`src/rtl/level_meter.sv`:
```
// Level meter: synchronises and debounces N_LEVELS inputs, registers their popcount,
// and keeps a peak-hold value that holds, then decays one step at a time toward the count.
module level_meter #(
    parameter int unsigned N_LEVELS     = 6,
    parameter int unsigned DEBOUNCE     = 4,
    parameter int unsigned HOLD_CYCLES  = 16,
    parameter int unsigned DECAY_CYCLES = 8,
    localparam int unsigned CW = $clog2(N_LEVELS + 1)
) (
    input  logic                clk,
    input  logic                rst,
    input  logic [N_LEVELS-1:0] levels,
    input  logic                peak_clr,
    output logic [CW-1:0]       count,
    output logic [CW-1:0]       peak,
    output logic                changed,
    output logic                full,
    output logic                empty
);

    localparam int unsigned DW  = (DEBOUNCE > 1) ? $clog2(DEBOUNCE) : 1;
    localparam int unsigned HW  = (HOLD_CYCLES > 1) ? $clog2(HOLD_CYCLES) : 1;
    localparam int unsigned DCW = (DECAY_CYCLES > 1) ? $clog2(DECAY_CYCLES) : 1;

    typedef enum logic [1:0] {StTrack, StHold, StDecay} state_e;

    logic [N_LEVELS-1:0] s1, s2, stable;
    logic [DW-1:0]       db_cnt [N_LEVELS];
    logic [CW-1:0]       ones;
    logic [CW-1:0]       count_q, peak_q, peak_d;
    logic                changed_q, full_q, empty_q;
    logic [HW-1:0]       hold_q, hold_d;
    logic [DCW-1:0]      decay_q, decay_d;
    state_e              state_q, state_d;

    always_ff @(posedge clk or posedge rst) begin
        if (rst) begin
            s1 <= '0;
            s2 <= '0;
        end else begin
            s1 <= levels;
            s2 <= s1;
        end
    end

    // A bit flips only after DEBOUNCE consecutive cycles of disagreement.
    always_ff @(posedge clk or posedge rst) begin
        if (rst) begin
            stable <= '0;
            for (int i = 0; i < N_LEVELS; i++) db_cnt[i] <= '0;
        end else begin
            for (int i = 0; i < N_LEVELS; i++) begin
                if (s2[i] == stable[i]) begin
                    db_cnt[i] <= '0;
                end else if (db_cnt[i] == DW'(DEBOUNCE - 1)) begin
                    stable[i] <= s2[i];
                    db_cnt[i] <= '0;
                end else begin
                    db_cnt[i] <= db_cnt[i] + DW'(1);
                end
            end
        end
    end

    always_comb begin
        ones = '0;
        for (int i = 0; i < N_LEVELS; i++) ones = ones + CW'(stable[i]);
    end

    always_ff @(posedge clk or posedge rst) begin
        if (rst) begin
            count_q   <= '0;
            changed_q <= 1'b0;
            full_q    <= 1'b0;
            empty_q   <= 1'b1;
        end else begin
            count_q   <= ones;
            changed_q <= (ones != count_q);
            full_q    <= (ones == CW'(N_LEVELS));
            empty_q   <= (ones == '0);
        end
    end

    always_comb begin
        state_d = state_q;
        peak_d  = peak_q;
        hold_d  = hold_q;
        decay_d = decay_q;
        if (peak_clr || (count_q > peak_q)) begin
            peak_d  = count_q;
            state_d = StTrack;
        end else begin
            case (state_q)
                StTrack: begin
                    if (count_q < peak_q) begin
                        hold_d  = HW'(HOLD_CYCLES - 1);
                        state_d = StHold;
                    end
                end
                StHold: begin
                    if (hold_q == '0) begin
                        decay_d = DCW'(DECAY_CYCLES - 1);
                        state_d = StDecay;
                    end else begin
                        hold_d = hold_q - HW'(1);
                    end
                end
                StDecay: begin
                    if (count_q == peak_q) begin
                        state_d = StTrack;
                    end else if (decay_q == '0) begin
                        peak_d  = peak_q - CW'(1);
                        decay_d = DCW'(DECAY_CYCLES - 1);
                        if (peak_d == count_q) state_d = StTrack;
                    end else begin
                        decay_d = decay_q - DCW'(1);
                    end
                end
                default: state_d = StTrack;
            endcase
        end
    end

    always_ff @(posedge clk or posedge rst) begin
        if (rst) begin
            state_q <= StTrack;
            peak_q  <= '0;
            hold_q  <= '0;
            decay_q <= '0;
        end else begin
            state_q <= state_d;
            peak_q  <= peak_d;
            hold_q  <= hold_d;
            decay_q <= decay_d;
        end
    end

    assign count   = count_q;
    assign peak    = peak_q;
    assign changed = changed_q;
    assign full    = full_q;
    assign empty   = empty_q;

endmodule

```
`config.mk`:
```
export PLATFORM = ihp-sg13g2
export DESIGN_NAME = level_meter
export DESIGN_NICKNAME = d
export VERILOG_FILES = /design/src/rtl/level_meter.sv
export SDC_FILE = /design/constraint.sdc
export NUM_CORES = 1
export LEC_CHECK = 0
export ABC_AREA = 0
export BUFFER_PORTS_ARGS = -buffer_cell sg13g2_buf_2
export CAP_MARGIN = 20
export CORE_ASPECT_RATIO = 1.75
export CORE_MARGIN = 24
export CORE_UTILIZATION = 28
export CTS_CLUSTER_SIZE = 6
export DETAILED_ROUTE_END_ITERATION = 6
export GPL_TIMING_DRIVEN = 0
export PLACE_DENSITY = 0.45
export SLEW_MARGIN = 20
export SYNTH_ARGS = -nofsm -noshare
export SYNTH_HDL_FRONTEND = slang
export SYNTH_SLANG_ARGS = --single-unit
```
`constraint.sdc`:
```
create_clock -name clk -period 3.25 [get_ports clk]
set_input_delay 0.325 -clock clk [delete_from_list [all_inputs] [get_ports clk]]
set_output_delay 0.325 -clock clk [all_outputs]
set_load 0.005 [all_outputs]
```
==> impl_metrics.tcl <==
set metrics [dict create \
    ys_seq_area_share_pct 55.0 \
    cts_resized 0 \
    place.gp.congestion 0.478 \
    path_class "flip-flop to flip-flop" \
    p_leak_uw 0.647 \
    grt_pass1_wl_um 11800 \
    wl_um 7270 \
    period_share_pct 46.5 \
    seqCellArea_sq_um 2350 \
    synthTopCellsByArea "dfrbpq_1 55%, xnor2_1 6.5%, nor2_1 4.4%" \
    synth_cell_types 30 \
    synthCells 233 \
    syn-cell-area_sq_um 4270 \
    cts_sinks 48 \
    postCtsHoldBufs 0 \
    n_antenna_cell 0 \
    startpoint_type "flip-flop" \
    intPower_uw 1600 \
    path_clk_slew_ns 0.03 \
    grt_max_degree 9 \
    dr_wl_metal4_um 216 \
    ios 18 \
    crit_path_top_delay_cell "o21ai_1" \
    setup_tns_ns 0 \
    crit_chain "buf_8 > buf_1 > o21ai_1 > a21oi_1 > nor2b_1 > a21oi_1 > nor4_1 > nand4_1" \
    final_hold_viol_count 0 \
    required_ns 3.29 \
    final_area_sq_um 4760 \
    power.share.switching_pct 28.3 \
    post_cts.repair.setup_buffers 0 \
    root_buffer "buf_8" \
    drt-metal2-wl_um 4320 \
    fin_skew_ns 0.00216 \
    dp.cells 267 \
    fill_cells 974 \
    numCtsBuffers 9 \
    synth.most_common_cell "dfrbpq_1" \
    die_width_um 141 \
    slowest_delay_ns 0.25 \
    cap_violations 0 \
    drt-wirelength-per-cell_um 26.4 \
    setup_violations 0 \
    clock_power_share_pct 15.6 \
    irDropWorstVdd_uv 3880 \
    core_area_sq_um 14800 \
    vias 1719 \
    postPlaceCellArea_sq_um 4550 \
    drc 0 \
    antenna_found_initial 0 \
    first_pass_iters 4 \
    die_h_um 211 \
    pwr-share-seq_pct 49.5 \
    cts_max_path_buffers 2 \
    whs_ns 0.192 \
    fin_cells 276 \
    synth_largest_area_cell "dfrbpq_1" \
    power.density_nw_per_um2 467 \
    yosysTopAreaCellShare_pct 55.0 \
    start_util_pct 28.9 \
    syn_avg_cell_area_sq_um 18.3 \
    cts_tree "done" \
    netlist_top_cells_count "48 x dfrbpq_1, 26 x nor2_1, 19 x xnor2_1" \
    power.switching_uw 629 \
    area_growth_pct 11.5 \
    tightestPinTransition_ns 0.279 \
    drv_fanout 0 \
    nets 287 \
    via_per_inst 6.23 \
    metal3WireLength_um 2740 \
    rsz0062_at_grt "false" \
    r2r_slack_ns 1.74 \
    ys_warn_count 1 \
    port_buffers 17 \
    h-tree-depth 3 \
    period_needed_ns 1.51 \
    tap_cells 0 \
    dieArea_sq_um 29900 \
    status "complete, no violations" \
    overflow 0 \
    critPathMaxFanout 8 \
    dp_hpwl_um 5630 \
    relSlewSlack_pct 88.9 \
    grt_usage_pct 3.75 \
    power_frac_comb_pct 34.9 \
    postRouteAntennaNets 0 \
    rows 42 \
    insertion_delay_ns 0.18 \
    synthFlopType "dfrbpq_1" \
    drive_gt1_share_pct 13.4 \
    syn_nets 242 \
    arrival_ns 1.56 \
    cp-end-kind "flip-flop" \
    max_freq_ghz 0.662 \
    path_common_cell "a21oi_1" \
    ys_seq_elements 48 \
    multi_input_area_sq_um 1750 \
    drv_slew 0 \
    dr.first_iter.drc_count 80 \
    hold_path_class "flip-flop to flip-flop" \
    grt_pass1_vias 1776 \
]
-- area by class of cell --
class	count	area share, %
Buffer	10	2.40
Clock buffer	9	4.46
Inverter	10	1.14
Multi-Input combinational cell	165	36.8
Sequential cell	48	49.4
Timing Repair Buffer	34	5.83
-- sequential cells by signal, indices dropped and copies added, names as in the netlist --
signal and cells:
changed 1, count 3, db_cnt 12, decay_q 3
empty 1, full 1, hold_q 4, peak 3
s1 6, s2 6, stable 6, state_q 2
-- stage by stage --
| step | total power [uW] | worst slack, ns | util (%) |
|---|---|---|---|
| after floorplan | 1670 | 1.88 | - |
| after global placement | 1860 | 1.40 | 30.0 |
| after detailed placement | 1890 | 1.75 | 30.8 |
| after CTS | 2250 | 1.74 | 32.2 |
| after global routing | 2370 | 1.60 | 32.2 |
| final | 2220 | 1.74 | 32.2 |
-- power groups by stage --
stage	sequential (uW)	combinational, uW	clock (uW)
global placement	1120	744	0
detailed placement	1110	782	0
floorplan	1100	575	0
CTS	1100	787	359
global route	1120	877	380
finish	1100	776	348
-- critical path, delay by kind of cell, from the launching register on --
| family | cells | cell delay, ns |
|---|---|---|
| flip-flops | 1 | 0.18 |
| AND/OR/NAND/NOR | 3 | 0.53 |
| buffers and inverters | 2 | 0.24 |
| AO/OA/AOI/OAI | 3 | 0.44 |
-- metal layers --
metal | part of all wire (%) | GRT usage [%]
Metal4 | 3.0 | 0.138
Metal3 | 38 | 4.92
Metal5 | 0 | 0
Metal2 | 59 | 10.6
-- placed cells by master (no fill, tap or decap), drive strengths merged --
master  count
a21o        3
a21oi      17
a221oi      5
a22oi       1
and2        4
and3        1
buf        53
dfrbpq     48
inv        10
mux2        9
nand2      17
nand2b      4
nand3       2
nand3b      3
nand4       4
nor2       27
nor2b      12
nor3        3
nor4        5
o21ai      13
or2         5
or3         4
or4         4
xnor2      19
xor2        3
-- final timing paths --
kind / to / depth (start not counted) / from
max in group asynchronous: decay_q[0] / 4 / rst
setup / recovery: changed / 8 / stable[5]
min in group asynchronous: state_q[0] / 3 / rst
hold reg to reg: s2[2] / 0 / s1[2]
hold / removal: s2[2] / 0 / s1[2]
setup reg to reg: changed / 8 / stable[5]
-- kinds of logic after synthesis --
kind of cell	share of synthesized area (%)
XOR/XNOR	7.47
AND/OR/NAND/NOR	20.5
buffers and inverters	3.95
flip-flops	55.0
AO/OA/AOI/OAI	9.21
multiplexers	3.82
(Power assumes the default switching activity.)
